Note: the PDK is modified. The flow below ran on ASAP7 with modified .lib files, in which the cells' delays, pin capacitances and power were randomly rescaled. The results are therefore not those of the original ASAP7. The other PDK files (.lef, .gds, wire RC) are unchanged.

## config.mk

```make
export PLATFORM = asap7
export DESIGN_NAME = cobra_run_ctrl
export DESIGN_NICKNAME = d
export VERILOG_FILES = /design/src/rtl/cobra_run_ctrl.sv
export SDC_FILE = /design/constraint.sdc
export NUM_CORES = 1
export LEC_CHECK = 0
export BC_NLDM_LIB_FILES = /design/modified/asap7sc7p5t_AO_RVT_FF_nldm_211120.lib /design/modified/asap7sc7p5t_INVBUF_RVT_FF_nldm_220122.lib /design/modified/asap7sc7p5t_OA_RVT_FF_nldm_211120.lib /design/modified/asap7sc7p5t_SIMPLE_RVT_FF_nldm_211120.lib /design/modified/asap7sc7p5t_SEQ_RVT_FF_nldm_220123.lib
export BUFFER_PORTS_ARGS = -buffer_cell BUFx2_ASAP7_75t_R
export CAP_MARGIN = 10
export CORE_ASPECT_RATIO = 1.25
export CORE_MARGIN = 1.5
export CORE_UTILIZATION = 46
export CORNER = BC
export DETAILED_ROUTE_END_ITERATION = 8
export PLACE_DENSITY = 0.82
export SLEW_MARGIN = 10
export SYNTH_ARGS = -nofsm -noshare
export SYNTH_HDL_FRONTEND = slang
export SYNTH_SLANG_ARGS = --single-unit
```

## constraint.sdc

```tcl
# times in ps, capacitances in fF
create_clock -name clk -period 350 [get_ports clk]
set_input_delay 70 -clock clk [delete_from_list [all_inputs] [get_ports clk]]
set_output_delay 70 -clock clk [all_outputs]
set_load 1 [all_outputs]
```

## src/rtl/cobra_run_ctrl.sv

```systemverilog
// cobra_run_ctrl: run/halt sequencer for the cobra single-cycle core.
// Produces core_en, which gates PC update and register-file write. It supports
// idle, free-run, single-step and halt on stop request, halt word or breakpoint.
// It also counts retired instructions.
// Optional feature macro: COBRA_RUN_CTRL_BP_EN. When defined, the PC breakpoint
// compare and its resume-skip flag are built. When undefined, bp_en and bp_addr
// are accepted but ignored.
module cobra_run_ctrl #(
  parameter int unsigned PC_W      = 32,
  parameter logic [31:0] HALT_WORD = 32'hFFFF_FFFF,
  parameter int unsigned CNT_W     = 32
) (
  input  logic             clk,
  input  logic             rst_n,
  input  logic             run_req,
  input  logic             step_req,
  input  logic             stop_req,
  input  logic             bp_en,
  input  logic [PC_W-1:0]  bp_addr,
  input  logic [PC_W-1:0]  pc,
  input  logic [31:0]      instr,
  output logic             core_en,
  output logic [1:0]       state,
  output logic             halted,
  output logic [1:0]       halt_cause,
  output logic [CNT_W-1:0] retired
);

  typedef enum logic [1:0] {
    S_IDLE = 2'b00,
    S_RUN  = 2'b01,
    S_STEP = 2'b10,
    S_HALT = 2'b11
  } state_t;

  typedef enum logic [1:0] {
    C_NONE = 2'd0,
    C_STOP = 2'd1,
    C_WORD = 2'd2,
    C_BP   = 2'd3
  } cause_t;

  state_t           state_q, state_d;
  cause_t           cause_q, cause_d;
  logic [CNT_W-1:0] cnt_q;

  logic word_hit;
  logic bp_hit;
  logic stop_cond;

  assign word_hit = (instr == HALT_WORD);

`ifdef COBRA_RUN_CTRL_BP_EN
  // Set on each entry to RUN/STEP so the first instruction may sit on bp_addr;
  // this is what lets execution resume from a breakpoint.
  logic bp_skip;
  assign bp_hit = bp_en && (pc == bp_addr) && !bp_skip;
`else
  logic unused_bp;
  assign unused_bp = ^{bp_en, bp_addr};
  assign bp_hit    = 1'b0;
`endif

  assign stop_cond = stop_req | word_hit | bp_hit;

  // Stop is same-cycle: a halting instruction or breakpoint PC is never executed.
  assign core_en = ((state_q == S_RUN) || (state_q == S_STEP)) && !stop_cond;

  // Next-state and halt-cause selection.
  // NOTE: every always_comb output gets a default first so no path infers a latch.
  always_comb begin
    state_d = state_q;
    cause_d = cause_q;
    unique case (state_q)
      S_IDLE, S_HALT: begin
        // stop_req does not block a resume request; any stop in the next
        // cycle is handled from RUN/STEP.
        if (step_req) begin
          state_d = S_STEP;
          cause_d = C_NONE;
        end else if (run_req) begin
          state_d = S_RUN;
          cause_d = C_NONE;
        end
      end
      S_RUN: begin
        if (stop_cond) begin
          state_d = S_HALT;
          cause_d = stop_req ? C_STOP : (word_hit ? C_WORD : C_BP);
        end
      end
      S_STEP: begin
        // A completed step with no stop condition reports a stop-request cause.
        state_d = S_HALT;
        if (!stop_req && word_hit)    cause_d = C_WORD;
        else if (!stop_req && bp_hit) cause_d = C_BP;
        else                          cause_d = C_STOP;
      end
    endcase
  end

  // Sequencer state and latched halt cause.
  // NOTE: sequential state uses non-blocking assignments so all flops update together.
  always_ff @(posedge clk or negedge rst_n) begin
    if (!rst_n) begin
      state_q <= S_IDLE;
      cause_q <= C_NONE;
    end else begin
      state_q <= state_d;
      cause_q <= cause_d;
    end
  end

  // Retired-instruction counter; wraps freely.
  always_ff @(posedge clk or negedge rst_n) begin
    if (!rst_n)       cnt_q <= '0;
    else if (core_en) cnt_q <= cnt_q + CNT_W'(1);
  end

`ifdef COBRA_RUN_CTRL_BP_EN
  logic entering;
  assign entering = ((state_q == S_IDLE) || (state_q == S_HALT)) &&
                    ((state_d == S_RUN)  || (state_d == S_STEP));

  // Breakpoint skip: armed on entry, dropped after the first executed instruction.
  always_ff @(posedge clk or negedge rst_n) begin
    if (!rst_n)        bp_skip <= 1'b1;
    else if (entering) bp_skip <= 1'b1;
    else if (core_en)  bp_skip <= 1'b0;
  end
`endif

  assign state      = state_q;
  assign halted     = (state_q == S_HALT);
  assign halt_cause = cause_q;
  assign retired    = cnt_q;

endmodule
```

## asap7_excerpts/config.mk

```make
# Excerpt of asap7/config.mk
# The design's config.mk overrides what is set with ?=.
export DONT_USE_CELLS          = *x1p*_ASAP7* *xp*_ASAP7*
export DONT_USE_CELLS          += SDF* ICG*
export MIN_ROUTING_LAYER       ?= M2
export MIN_CLK_ROUTING_LAYER   ?= M4
export MAX_ROUTING_LAYER       ?= M7
```

## asap7_excerpts/tech.lef

```lef
# Excerpt of asap7/lef/asap7_tech_1x_201209.lef
LAYER M2
  TYPE ROUTING ;
  DIRECTION HORIZONTAL ;
  WIDTH 0.018 ;
  PITCH 0.045 0.036 ;
END M2
LAYER M3
  TYPE ROUTING ;
  DIRECTION VERTICAL ;
  PITCH 0.036 ;
  WIDTH 0.018 ;
END M3
LAYER M4
  TYPE ROUTING ;
  DIRECTION HORIZONTAL ;
  PITCH 0.048 ;
  WIDTH 0.024 ;
END M4
LAYER M5
  TYPE ROUTING ;
  DIRECTION VERTICAL ;
  PITCH 0.048 ;
  WIDTH 0.024 ;
END M5
LAYER M6
  TYPE ROUTING ;
  DIRECTION HORIZONTAL ;
  PITCH 0.064 ;
  WIDTH 0.032 ;
END M6
LAYER M7
  TYPE ROUTING ;
  DIRECTION VERTICAL ;
  PITCH 0.064 ;
  WIDTH 0.032 ;
  TYPE ROUTING ;
  DIRECTION VERTICAL ;
END M7
# Excerpt of asap7/lef/asap7sc7p5t_28_R_1x_220121a.lef
SITE asap7sc7p5t
  CLASS CORE ;
  SIZE 0.054 BY 0.270 ;
END asap7sc7p5t
```

## asap7_excerpts/setRC.tcl

```tcl
# Excerpt of asap7/setRC.tcl
# kohm/um and fF/um, for estimates until the routed wires are extracted.
set_layer_rc -layer M2 -resistance 4.62311E-02 -capacitance 1.84542E-01
set_layer_rc -layer M3 -resistance 3.63251E-02 -capacitance 1.53955E-01
set_layer_rc -layer M4 -resistance 2.03083E-02 -capacitance 1.89434E-01
set_layer_rc -layer M5 -resistance 1.93005E-02 -capacitance 1.71593E-01
set_layer_rc -layer M6 -resistance 1.18619E-02 -capacitance 1.76146E-01
set_layer_rc -layer M7 -resistance 1.25311E-02 -capacitance 1.47030E-01
set_wire_rc -signal -resistance 3.23151E-02 -capacitance 1.73323E-01
set_wire_rc -clock -resistance 5.13971E-02 -capacitance 1.44549E-01
```

## asap7_excerpts/modified/cells.lib

```liberty
/* modified .lib: these are not the original PDK's values */
/* Excerpt of the modified library that the flow read. Cells: for some kinds of gate, the type with
   the most total area after synthesis of run 1. Some cells of the worst setup path after layout of
   run 1 are included. Some of that path's arcs have their delay table, with only the index points
   near the path's slews and loads. Of an arc's conditions, only those that set its delay on the
   path are kept. The other tables are samples, cut to their first index points. All files have the
   units and conditions of the first. Everything else is left out. */
/* /design/modified/asap7sc7p5t_AO_RVT_FF_nldm_211120.lib (modified) */
library (asap7sc7p5t_AO_RVT_FF_nldm_211120) {
  delay_model : table_lookup;
  capacitive_load_unit (1,ff);
  leakage_power_unit : "1pW";
  time_unit : "1ps";
  voltage_unit : "1V";
  nom_voltage : 0.77;
  lu_table_template (delay_template_7x7_x1) {
    variable_1 : input_net_transition;
    variable_2 : total_output_net_capacitance;
  }
  cell (AO21x1_ASAP7_75t_R) {
    area : 0.08748;
    leakage_power () {
      value : 205.858;
    }
    pin (Y) {
      direction : output;
      function : "(A1 * A2) + (B)";
    }
    pin (A1) {
      direction : input;
      capacitance : 0.551807;
    }
    pin (A2) {
      direction : input;
      capacitance : 0.564414;
    }
    pin (B) {
      direction : input;
      capacitance : 0.564672;
    }
  }
  cell (AO221x2_ASAP7_75t_R) {
    area : 0.16038;
    pin (Y) {
      direction : output;
      function : "(A1 * A2) + (B1 * B2) + (C)";
      timing () {
        related_pin : "B1";
        timing_sense : positive_unate;
        timing_type : combinational;
        when : "(A1 * !A2 * B2 * !C)";
        cell_rise (delay_template_7x7_x1) {
          index_1 ("10, 20, 40");
          index_2 ("1.44, 2.88, 5.76");
          values ( \
            "20.0656, 22.8216, 27.014", \
            "22.6801, 25.3236, 29.6829", \
            "27.2477, 29.9402, 34.3547" \
          );
        }
      }
    }
    pin (A1) {
      direction : input;
      capacitance : 0.46631;
    }
    pin (A2) {
      direction : input;
      capacitance : 0.435592;
    }
    pin (B1) {
      direction : input;
      capacitance : 0.50786;
    }
    pin (B2) {
      direction : input;
      capacitance : 0.478047;
    }
    pin (C) {
      direction : input;
      capacitance : 0.475258;
    }
  }
}
/* /design/modified/asap7sc7p5t_INVBUF_RVT_FF_nldm_220122.lib (modified) */
library (asap7sc7p5t_INVBUF_RVT_FF_nldm_211120) {
  lu_table_template (delay_template_7x7_x1) {
    variable_1 : input_net_transition;
    variable_2 : total_output_net_capacitance;
  }
  power_lut_template (power_template_7x7_x1) {
    variable_1 : input_transition_time;
    variable_2 : total_output_net_capacitance;
  }
  cell (BUFx2_ASAP7_75t_R) {
    area : 0.0729;
    pin (Y) {
      direction : output;
      function : "A";
      timing () {
        related_pin : "A";
        timing_sense : positive_unate;
        timing_type : combinational;
        cell_rise (delay_template_7x7_x1) {
          index_1 ("5, 10");
          index_2 ("1.44, 2.88");
          values ( \
            "14.8863, 17.5691", \
            "16.675, 19.351" \
          );
        }
        cell_fall (delay_template_7x7_x1) {
          index_1 ("5, 10");
          index_2 ("1.44, 2.88");
          values ( \
            "15.5383, 18.1024", \
            "17.4383, 20.0043" \
          );
        }
      }
    }
    pin (A) {
      direction : input;
      capacitance : 0.4097;
    }
  }
  cell (BUFx6f_ASAP7_75t_R) {
    area : 0.1458;
    leakage_power () {
      value : 644.497;
    }
    pin (Y) {
      direction : output;
      function : "A";
    }
    pin (A) {
      direction : input;
      capacitance : 0.946544;
    }
  }
  cell (INVx1_ASAP7_75t_R) {
    area : 0.04374;
    leakage_power () {
      value : 61.6446;
    }
    pin (Y) {
      direction : output;
      function : "!A";
      timing () {
        related_pin : "A";
        timing_sense : negative_unate;
        timing_type : combinational;
        cell_fall (delay_template_7x7_x1) {
          index_1 ("10, 20, 40");
          index_2 ("0.72, 1.44");
          values ( \
            "5.73312, 7.69861", \
            "7.21816, 9.85539", \
            "9.07049, 12.6262" \
          );
        }
      }
      internal_power () {
        related_pin : "A";
        rise_power (power_template_7x7_x1) {
          index_1 ("5, 10, 20");
          index_2 ("0.72, 1.44");
          values ( \
            "0.154553, 0.159175", \
            "0.148808, 0.15159", \
            "0.150815, 0.151902" \
          );
        }
      }
    }
    pin (A) {
      direction : input;
      capacitance : 0.690553;
    }
  }
}
/* /design/modified/asap7sc7p5t_OA_RVT_FF_nldm_211120.lib (modified) */
library (asap7sc7p5t_OA_RVT_FF_nldm_211120) {
  lu_table_template (delay_template_7x7_x1) {
    variable_1 : input_net_transition;
    variable_2 : total_output_net_capacitance;
  }
  cell (OAI21x1_ASAP7_75t_R) {
    area : 0.11664;
    leakage_power () {
      value : 203.296;
    }
    pin (Y) {
      direction : output;
      function : "(!A1 * !A2) + (!B)";
      timing () {
        related_pin : "A1";
        timing_sense : negative_unate;
        timing_type : combinational;
        cell_rise (delay_template_7x7_x1) {
          index_1 ("5, 10, 20");
          index_2 ("0.72, 1.44");
          values ( \
            "5.9468, 7.44123", \
            "7.12103, 8.59201", \
            "9.08068, 10.9001" \
          );
        }
      }
    }
    pin (A1) {
      direction : input;
      capacitance : 1.1029;
    }
    pin (A2) {
      direction : input;
      capacitance : 0.960239;
    }
    pin (B) {
      direction : input;
      capacitance : 1.22721;
    }
  }
}
/* /design/modified/asap7sc7p5t_SIMPLE_RVT_FF_nldm_211120.lib (modified) */
library (asap7sc7p5t_SIMPLE_RVT_FF_nldm_250407) {
  lu_table_template (delay_template_7x7) {
    variable_1 : input_net_transition;
    variable_2 : total_output_net_capacitance;
  }
  power_lut_template (power_template_7x7) {
    variable_1 : input_transition_time;
    variable_2 : total_output_net_capacitance;
  }
  cell (AND3x4_ASAP7_75t_R) {
    area : 0.20412;
    pin (Y) {
      direction : output;
      function : "(A * B * C)";
      timing () {
        related_pin : "A";
        timing_sense : positive_unate;
        timing_type : combinational;
        cell_rise (delay_template_7x7) {
          index_1 ("20, 40");
          index_2 ("2.88, 5.76");
          values ( \
            "32.7223, 36.8959", \
            "38.4066, 42.669" \
          );
        }
      }
    }
    pin (A) {
      direction : input;
      capacitance : 1.00929;
    }
    pin (B) {
      direction : input;
      capacitance : 0.96786;
    }
    pin (C) {
      direction : input;
      capacitance : 1.00086;
    }
  }
  cell (AND4x1_ASAP7_75t_R) {
    area : 0.10206;
    pin (Y) {
      direction : output;
      function : "(A * B * C * D)";
      timing () {
        related_pin : "D";
        timing_sense : positive_unate;
        timing_type : combinational;
        cell_rise (delay_template_7x7) {
          index_1 ("5, 10");
          index_2 ("0.72, 1.44");
          values ( \
            "30.5878, 34.6875", \
            "31.4354, 35.5312" \
          );
        }
      }
    }
    pin (A) {
      direction : input;
      capacitance : 0.611559;
    }
    pin (B) {
      direction : input;
      capacitance : 0.570889;
    }
    pin (C) {
      direction : input;
      capacitance : 0.569263;
    }
    pin (D) {
      direction : input;
      capacitance : 0.585952;
    }
  }
  cell (AND4x2_ASAP7_75t_R) {
    area : 0.11664;
    cell_leakage_power : 165.054;
    leakage_power () {
      value : 165.054;
    }
    pin (Y) {
      direction : output;
      function : "(A * B * C * D)";
    }
    pin (A) {
      direction : input;
      capacitance : 0.610869;
    }
    pin (B) {
      direction : input;
      capacitance : 0.570687;
    }
    pin (C) {
      direction : input;
      capacitance : 0.568571;
    }
    pin (D) {
      direction : input;
      capacitance : 0.585061;
    }
  }
  cell (AND5x1_ASAP7_75t_R) {
    area : 0.11664;
    pin (Y) {
      direction : output;
      function : "(A * B * C * D * E)";
      timing () {
        related_pin : "E";
        timing_sense : positive_unate;
        timing_type : combinational;
        cell_rise (delay_template_7x7) {
          index_1 ("10, 20");
          index_2 ("5.76, 11.52, 23.04");
          values ( \
            "62.334, 84.9285, 128.21", \
            "63.7712, 86.3645, 129.654" \
          );
        }
      }
    }
    pin (A) {
      direction : input;
      capacitance : 0.526176;
    }
    pin (B) {
      direction : input;
      capacitance : 0.484566;
    }
    pin (C) {
      direction : input;
      capacitance : 0.483252;
    }
    pin (D) {
      direction : input;
      capacitance : 0.482953;
    }
    pin (E) {
      direction : input;
      capacitance : 0.521177;
    }
  }
  cell (NAND2x1_ASAP7_75t_R) {
    area : 0.08748;
    cell_leakage_power : 154.808;
    leakage_power () {
      value : 154.808;
    }
    pin (Y) {
      direction : output;
      function : "(!A) + (!B)";
      timing () {
        related_pin : "A";
        timing_sense : negative_unate;
        timing_type : combinational;
        cell_rise (delay_template_7x7) {
          index_1 ("5, 10, 20");
          index_2 ("0.72, 1.44");
          values ( \
            "10.6243, 13.3674", \
            "12.8698, 15.6292", \
            "16.8432, 20.1265" \
          );
        }
      }
    }
    pin (A) {
      direction : input;
      capacitance : 1.12214;
    }
    pin (B) {
      direction : input;
      capacitance : 1.12377;
    }
  }
  cell (NOR2x2_ASAP7_75t_R) {
    area : 0.1458;
    cell_leakage_power : 140.375;
    leakage_power () {
      value : 140.375;
    }
    pin (Y) {
      direction : output;
      function : "(!A * !B)";
      timing () {
        related_pin : "A";
        timing_sense : negative_unate;
        timing_type : combinational;
        cell_rise (delay_template_7x7) {
          index_1 ("5, 10, 20");
          index_2 ("1.44, 2.88, 5.76");
          values ( \
            "8.67372, 11.1225, 15.9041", \
            "10.2, 12.734, 17.5447", \
            "12.1709, 15.202, 20.5409" \
          );
        }
      }
    }
    pin (A) {
      direction : input;
      capacitance : 2.12939;
    }
    pin (B) {
      direction : input;
      capacitance : 2.24885;
    }
  }
  cell (OR4x1_ASAP7_75t_R) {
    area : 0.10206;
    cell_leakage_power : 188.481;
    leakage_power () {
      value : 188.481;
    }
    pin (Y) {
      direction : output;
      function : "(A) + (B) + (C) + (D)";
      timing () {
        related_pin : "A";
        timing_sense : positive_unate;
        timing_type : combinational;
        cell_rise (delay_template_7x7) {
          index_1 ("5, 10");
          index_2 ("0.72, 1.44, 2.88");
          values ( \
            "7.65252, 9.23256, 12.1958", \
            "8.74593, 10.3279, 13.2998" \
          );
        }
      }
    }
    pin (A) {
      direction : input;
      capacitance : 0.630653;
    }
    pin (B) {
      direction : input;
      capacitance : 0.589099;
    }
    pin (C) {
      direction : input;
      capacitance : 0.587841;
    }
    pin (D) {
      direction : input;
      capacitance : 0.605225;
    }
  }
  cell (TIEHIx1_ASAP7_75t_R) {
    area : 0.04374;
    cell_leakage_power : 2.14482;
    leakage_power () {
      value : 2.14482;
    }
    pin (H) {
      direction : output;
      function : "1";
    }
  }
  cell (XNOR2x1_ASAP7_75t_R) {
    area : 0.17496;
    cell_leakage_power : 188.756;
    leakage_power () {
      value : 188.756;
    }
    pin (Y) {
      direction : output;
      function : "(A * B) + (!A * !B)";
      timing () {
        related_pin : "A";
        timing_sense : non_unate;
        timing_type : combinational;
        cell_rise (delay_template_7x7) {
          index_1 ("5, 10, 20");
          index_2 ("0.72, 1.44");
          values ( \
            "9.11848, 11.555", \
            "11.0473, 13.4379", \
            "14.0928, 17.0564" \
          );
        }
      }
      internal_power () {
        related_pin : "B";
        rise_power (power_template_7x7) {
          index_1 ("5, 10, 20");
          index_2 ("0.72, 1.44");
          values ( \
            "0.878225, 0.881957", \
            "0.867318, 0.872518", \
            "0.864297, 0.867107" \
          );
        }
      }
    }
    pin (A) {
      direction : input;
      capacitance : 1.41222;
    }
    pin (B) {
      direction : input;
      capacitance : 1.42736;
    }
  }
}
/* /design/modified/asap7sc7p5t_SEQ_RVT_FF_nldm_220123.lib (modified) */
library (asap7sc7p5t_SEQ_RVT_FF_nldm_220123) {
  lu_table_template (delay_template_7x7) {
    variable_1 : input_net_transition;
    variable_2 : total_output_net_capacitance;
  }
  power_lut_template (passive_power_template_7x1) {
    variable_1 : input_transition_time;
  }
  cell (DFFASRHQNx1_ASAP7_75t_R) {
    area : 0.37908;
    leakage_power () {
      value : 266.939;
    }
    pin (QN) {
      direction : output;
      function : "IQN";
      timing () {
        related_pin : "CLK";
        timing_sense : non_unate;
        timing_type : rising_edge;
        cell_rise (delay_template_7x7) {
          index_1 ("5, 10, 20");
          index_2 ("0.72, 1.44");
          values ( \
            "46.9188, 51.4043", \
            "48.8429, 53.3413", \
            "52.2818, 56.7807" \
          );
        }
      }
    }
    pin (CLK) {
      direction : input;
      capacitance : 0.483026;
      internal_power () {
        when : "(!D * !RESETN * !SETN * !QN)";
        rise_power (passive_power_template_7x1) {
          index_1 ("5, 10");
          values ( \
            "0.197355, 0.194499" \
          );
        }
      }
    }
    pin (D) {
      direction : input;
      capacitance : 0.598492;
    }
    pin (RESETN) {
      direction : input;
      capacitance : 0.770793;
    }
    pin (SETN) {
      direction : input;
      capacitance : 1.11788;
    }
    ff (IQN,IQNN) {
      clear : "!SETN";
      clocked_on : "CLK";
      next_state : "!D";
      preset : "!RESETN";
    }
  }
}
```

The following results are with the modified .lib, not the original.
# Cells and area after synthesis of run 1, for the excerpt's cell types
# synth_cells_by_type
cell_type,n,area_um2
DFFASRHQNx1,36,13.647
XNOR2x1,26,4.549
INVx1,38,1.662
OR4x1,15,1.531
AND4x2,4,0.467
BUFx6f,3,0.437
NAND2x1,5,0.437
NOR2x2,3,0.437
AND3x4,2,0.408
AND4x1,4,0.408
AND5x1,2,0.233
OAI21x1,2,0.233
AO21x1,2,0.175
AO221x2,1,0.160
BUFx2,1,0.073
TIEHIx1,1,0.044
other types (18),54,5.992
total,199,30.895

# Slew, load and delay along the final worst setup path of run 1
# Extracted parasitics: loads include the wires, and delays are computed at the effective capacitance, not at the whole load.
# layout_launch
kind,input -> output
port_arrival_ps,70.0
# layout_arcs
cell_type,arc,edge_in_out,input_wire_delay_ps,input_transition_ps,fanout,output_load_fF,cell_delay_ps
BUFx2,A to Y,rise to rise,0.1,0.2,1,0.94,12.2
AND4x1,D to Y,rise to rise,0.1,7.1,1,0.56,30.0
AND5x1,E to Y,rise to rise,0.0,13.0,1,1.45,45.8
AND3x4,A to Y,rise to rise,0.2,22.9,3,2.40,32.8
AO221x2,B1 to Y,rise to rise,0.3,13.7,2,2.58,23.0
INVx1,A to Y,rise to fall,0.5,13.7,1,0.68,6.1
BUFx2,A to Y,fall to fall,0.1,6.8,1,1.18,15.7
# layout_path_end
arrival_ps,237.0
t_required_ps,280.0
path_slack_ps,43.0

The following results are with the modified .lib, not the original.
==> flow_metrics.env, run 1 <==
export IMPL_wire_per_inst_um=1.72
export IMPL_synth_seq_area_share_pct=44.2
export IMPL_worst_ep_arrival_time_ps=237
export IMPL_setup_viol=0
export IMPL_crit_required_ps=280
export IMPL_maxCapViolations=0
export IMPL_min_to="state[0]"
export IMPL_r2r_start="retired[0]"
export IMPL_syn_to_final_growth_pct=27.4
export IMPL_cts_root_buf="BUFx2"
export IMPL_crit_fanout=3
export IMPL_period_share_pct=87.7
export IMPL_synth_cell_types=34
export IMPL_place_hpwl_um=507
export IMPL_cts_tree="built"
export IMPL_clock_skew_ps=3.39
export IMPL_layout_cells_most_common_list="79 x BUFx2, 38 x INVx1, 36 x DFFASRHQNx1, 36 x TIEHIx1, 26 x XNOR2x1"
export IMPL_fp_dieArea_um2=126
export IMPL_syn_area_um2=30.9
export IMPL_reg2reg_slack_ps=94
export IMPL_start_kind="input port"
export IMPL_avgSynthCellArea_um2=0.155
export IMPL_htreeDepth=2
export IMPL_rows=33
export IMPL_grt_ovfl_total=0
export IMPL_via_per_inst=5.75
export IMPL_totalPowerFinal_uw=438
export IMPL_clkSinkCount=36
export IMPL_clk_latency_ps=42
export IMPL_reg2reg_to="retired[31]"
export IMPL_max_freq_mhz=3260
export IMPL_hold_path_startpoint="step_req"
export IMPL_rsz0062_at_grt="false"
export IMPL_clk_pin_slew_ps=26
export IMPL_clockBufferDepth=2
export IMPL_fillers=347
export IMPL_ir_drop_uv=2880
export IMPL_drive_above_1_share_pct=36.5
export IMPL_io_pin_count=140
export IMPL_max_slew_worst_pin_slew_ps=132
export IMPL_core_um2=65.0
export IMPL_slew_viol_final=0
export IMPL_io_buffers=74
export IMPL_clock_power_share_pct=20.7
export IMPL_netSwitchingFraction_pct=43.1
export IMPL_p_comb_share_pct=46.2
export IMPL_fin_setup_tns_ps=0
export IMPL_initial_core_util_pct=47.6
export IMPL_antenna_cells=0
export IMPL_seqPwrFrac_pct=33.1
export IMPL_p_sw_uw=189
export IMPL_postCtsSetupRepairBufs=0
export IMPL_vias=2146
export IMPL_power_leakage_uw=0.0373
export IMPL_drc=0
export IMPL_synth_yosys_warnings=1
export IMPL_hold_viol_final=0
export IMPL_hp_class="in2reg"
export IMPL_nets=408
export IMPL_synth_seq_cells=36
export IMPL_rr_worst_depth=5
export IMPL_dr_first_iter_drc_count=25
export IMPL_grt_pass1_wl_mm=1.05
export IMPL_grtUsageTotal_pct=6.39
export IMPL_layout_commonest_cell="BUFx2"
export IMPL_wl_um=641
export IMPL_cts_made_buffers=5
export IMPL_grt_pass1_vias=2081
export IMPL_die_h_um=12.2
export IMPL_cts_resized_gates=0
export IMPL_status="complete, no violations"
export IMPL_routabilityCongestion=0.533
export IMPL_relSlewSlack_pct=58.8
export IMPL_die_x_um=10.3
export IMPL_syn_instance_count=199
export IMPL_end_kind="output pin"
export IMPL_min_path_cells=2
export IMPL_powerDensity_nw_per_um2=11100
export IMPL_grt_max_degree=37
export IMPL_hold_buffers=0
export IMPL_fin_crit_ps=307
export IMPL_p_int_uw=249
export IMPL_path_class="in2out"
export IMPL_drtPass1Iterations=2
export IMPL_antenna_left=0
-- cells by family (layout without fill, tap and decap cells) --
group	after synthesis	count (layout)	share of synthesized area, %
AO/OA/AOI/OAI	10	10	3.96
XOR/XNOR	30	30	16.8
buffers and inverters	49	122	9.77
flip-flops	36	36	44.2
other	1	36	0.142
AND/OR/NAND/NOR	73	73	25.2
-- metal layers --
| layer | wire length (um) | share of wire, % | GRT usage [%] |
|---|---|---|---|
| M4 | 78 | 12 | 3.37 |
| M7 | 0 | 0 | 0 |
| M3 | 310 | 48 | 12.5 |
| M6 | 0 | 0 | 0 |
| M2 | 236 | 37 | 13.9 |
| M5 | 16 | 2.5 | 1.38 |
-- state kept, by name, indices dropped and copies added (netlist names) --
name / cells
halt_cause: 2
retired: 32
state: 2
-- through the flow --
stage,hold WS (ps),util (%),instance area (um2),setup WS [ps],std cells
2_1_floorplan,48.5,-,32.4,54.4,234
3_3_place_gp,54.0,59.4,38.6,46.0,365
3_5_place_dp,54.4,59.4,38.6,43.6,365
4_1_cts,31.9,60.6,39.4,42.9,373
5_1_grt,31.0,60.6,39.4,37.3,373
6_report,33.0,60.6,39.4,43.0,373
-- worst max-delay path, cell delays in order --
cell,delay [ps]
BUFx2,12
AND4x1,30
AND5x1,46
AND3x4,33
AO221x2,23
INVx1,6
BUFx2,16
-- cells in the mapped netlist (all sizes together) --
master | number | area, um2
OA21 | 1 | 0.102
AND4 | 8 | 0.875
OR3 | 16 | 1.43
AO21 | 2 | 0.175
AND2 | 4 | 0.467
OR4 | 19 | 2.00
XNOR2 | 30 | 5.19
AOI21 | 1 | 0.117
DFFASRHQN | 36 | 13.6
OR2 | 2 | 0.175
OAI22 | 1 | 0.146
AND5 | 2 | 0.233
AOI211 | 1 | 0.175
OR5 | 9 | 1.05
NAND2 | 5 | 0.437
AO221 | 1 | 0.160
BUF | 10 | 1.30
NOR2 | 6 | 0.700
OAI21 | 2 | 0.233
INV | 39 | 1.72
AND3 | 2 | 0.408
OA211 | 1 | 0.117
TIEHI | 1 | 0.0437
-- power groups by stage --
| stage | registers [uW] | logic [uW] | clock network, uW |
|---|---|---|---|
| final | 145 | 202 | 90.5 |
| after global routing | 148 | 215 | 95.2 |
| after CTS | 145 | 204 | 91.1 |
| after detailed placement | 147 | 203 | 0 |
| after global placement | 147 | 201 | 0 |
| after floorplan | 128 | 187 | 0 |
-- area by class of cell --
class / instances / area (um2) / area share [%]
Multi-Input combinational cell: 113 / 14.2 / 36.0
Sequential cell: 36 / 13.6 / 34.7
Timing Repair Buffer: 75 / 5.54 / 14.1
Tap cell: 66 / 1.92 / 4.89
Inverter: 39 / 1.72 / 4.37
Tie cell: 36 / 1.57 / 4.00
Clock buffer: 8 / 0.773 / 1.96
-- worst max path at each step --
stage | start | to | slack [ps] | cells after the start
final | instr[28] | core_en | 43 | 7
after global placement | instr[28] | core_en | 46 | 7
after global routing | instr[28] | core_en | 37 | 7
after CTS | instr[28] | core_en | 43 | 7
after floorplan | instr[28] | core_en | 54 | 6
after detailed placement | instr[28] | core_en | 44 | 7
No activity file was read; power rests on OpenSTA's default activity.
==> inputs of run 2 (changes only) <==
--- a/config.mk
+++ b/config.mk
@@ -13,7 +13,7 @@
 export CORE_UTILIZATION = 46
 export CORNER = BC
 export DETAILED_ROUTE_END_ITERATION = 8
-export PLACE_DENSITY = 0.82
+export PLACE_DENSITY_LB_ADDON = 0.15
 export SLEW_MARGIN = 10
 export SYNTH_ARGS = -nofsm -noshare
 export SYNTH_HDL_FRONTEND = slang
The following results are with the modified .lib, not the original.
==> run 2 against run 1 <==
Compared with the run above: first-iteration DRC count up 72%; routed wire length down 1.4%; largest power group unchanged; clock-buffer cell count down 2; critical endpoint unchanged; combinational power about the same; via count up 0.61%; die area unchanged; global-route usage down 0.090 points; register-to-register slack worse by 11 ps.
==> flow_metrics.env, run 2 (synthesis gave the netlist of run 1 again) <==
export IMPL_status="complete, no violations"
export IMPL_stdcell_count=373
export IMPL_initial_core_util_pct=47.6
export IMPL_die_h_um=12.2
export IMPL_antenna_left=0
export IMPL_vias=2159
export IMPL_path_cells="BUFx2, AND4x1, AND5x1, AND3x4, AO221x2, INVx1, BUFx2"
export IMPL_antenna_cells=0
export IMPL_hold_path_startpoint="step_req"
export IMPL_relSlewSlack_pct=53.2
export IMPL_clkSinkCount=36
export IMPL_slew_viol_final=0
export IMPL_io_pin_count=140
export IMPL_min_to="state[0]"
export IMPL_core_um2=65.0
export IMPL_layout_commonest_cell="BUFx2"
export IMPL_hold_buffers=0
export IMPL_worst_ep_arrival_time_ps=232
export IMPL_fin_crit_ps=302
export IMPL_rsz0062_at_grt="false"
export IMPL_layout_cells_most_common_list="79 x BUFx2, 38 x INVx1, 36 x DFFASRHQNx1, 36 x TIEHIx1, 26 x XNOR2x1"
export IMPL_grt_max_degree=37
export IMPL_clk_latency_ps=43
export IMPL_cpMostUsedCell="BUFx2"
export IMPL_hold_viol_final=0
export IMPL_grt_pass1_wl_mm=1.04
export IMPL_wire_per_inst_um=1.69
export IMPL_rr_worst_depth=6
export IMPL_cts_root_buf="BUFx2"
export IMPL_crit_required_ps=280
export IMPL_maxCapViolations=0
export IMPL_largest_reg_flops=32
export IMPL_ir_drop_uv=2340
export IMPL_clock_skew_ps=3.89
export IMPL_cp_slowest_cell="AND5x1"
export IMPL_place_hpwl_um=499
export IMPL_totalPowerFinal_uw=421
export IMPL_dp_cells=365
export IMPL_cts_made_buffers=5
export IMPL_powerDensity_nw_per_um2=10700
export IMPL_rows=33
export IMPL_r2r_start="state[1]"
export IMPL_hp_class="in2reg"
export IMPL_htreeDepth=2
export IMPL_grtUsageTotal_pct=6.30
export IMPL_max_slew_worst_pin_slew_ps=150
export IMPL_cts_resized_gates=0
export IMPL_grt_pass1_vias=2032
export IMPL_cts_tree="built"
export IMPL_drc=0
export IMPL_setup_viol=0
export IMPL_cp_top_family="simple AND/OR/NAND/NOR gates"
export IMPL_nets=408
export IMPL_die_x_um=10.3
export IMPL_drtPass1Iterations=3
export IMPL_drive_above_1_share_pct=36.5
export IMPL_max_freq_mhz=3310
export IMPL_postCtsSetupRepairBufs=0
export IMPL_period_share_pct=86.2
export IMPL_io_buffers=74
export IMPL_grt_ovfl_total=0
export IMPL_start_kind="input port"
export IMPL_fillers=378
export IMPL_reg2reg_slack_ps=83
export IMPL_fin_setup_tns_ps=0
export IMPL_end_kind="output pin"
export IMPL_power_leakage_uw=0.0365
export IMPL_min_path_cells=2
export IMPL_clk_pin_slew_ps=29
export IMPL_routabilityCongestion=0.524
export IMPL_reg2reg_to="retired[7]"
export IMPL_seq_area_um2=13.6
export IMPL_crit_fanout=3
export IMPL_path_class="in2out"
export IMPL_via_per_inst=5.79
export IMPL_clockBufferDepth=2
export IMPL_dr_first_iter_drc_count=43
export IMPL_multi_input_area_um2=14.2
export IMPL_fp_dieArea_um2=126
export IMPL_wl_um=632
export IMPL_cpPeakStageDelay_ps=45
export IMPL_syn_to_final_growth_pct=26.6
export IMPL_crit_buf_inv=3
==> run 2: layout make-up <==
type	count	area share [%]
tie	36	4.03
multi-input combinational	113	36.3
timing repair buffer	75	14.0
tap	66	4.92
inverter	39	4.40
clock inverter	2	0.335
sequential	36	34.9
clock buffer	6	1.16
==> run 2: routing by layer <==
layer  share of wire (%)  up-vias  global-route usage, %  wire length [um]
M6                     0        0                      0                 0
M3                    46      135                   11.7               293
M4                   9.3       28                   2.68                59
M5                   3.6        0                   1.97                23
M1                     -      805                      -                 -
M7                     0        -                      0                 0
M2                    41     1191                   14.6               256
==> run 2: worst register-to-register path, stage delays in order (launching register included) <==
cell,delay (ps)
DFFASRHQNx1,81
INVx1,20
NAND2x1,32
AO221x2,30
BUFx3,39
OR5x1,30
XNOR2x1,19
==> run 2: worst max-delay path by stage <==
stage	from	endpoint	slack, ps	cells past startpoint
final	instr[28]	core_en	48	7
after CTS	instr[28]	core_en	47	7
after floorplan	instr[28]	core_en	54	6
after detailed placement	instr[7]	retired[11]	35	8
after global routing	state[1]	core_en	40	5
after global placement	instr[28]	retired[7]	35	8
==> run 2: stage by stage <==
step                      instance area (um2)  util [%]  worst slack, ps  hold WS (ps)
final                                    39.1      60.2             48.3          31.3
after global routing                     39.1      60.2             39.9          28.4
after CTS                                39.1      60.2             47.2          30.3
after floorplan                          32.4         -             54.4          48.5
after global placement                   38.5      59.3             34.5          54.2
after detailed placement                 38.5      59.3             34.6          54.9
==> run 2: report_power, final <==
part	internal, uW	total, uW	leakage (uW)	switching, uW
Combinational	99.2	200	0.0296	100
Clock	24.0	75.3	0.000852	51.3
Sequential	105	145	0.00600	40.1
Total	229	421	0.0365	192
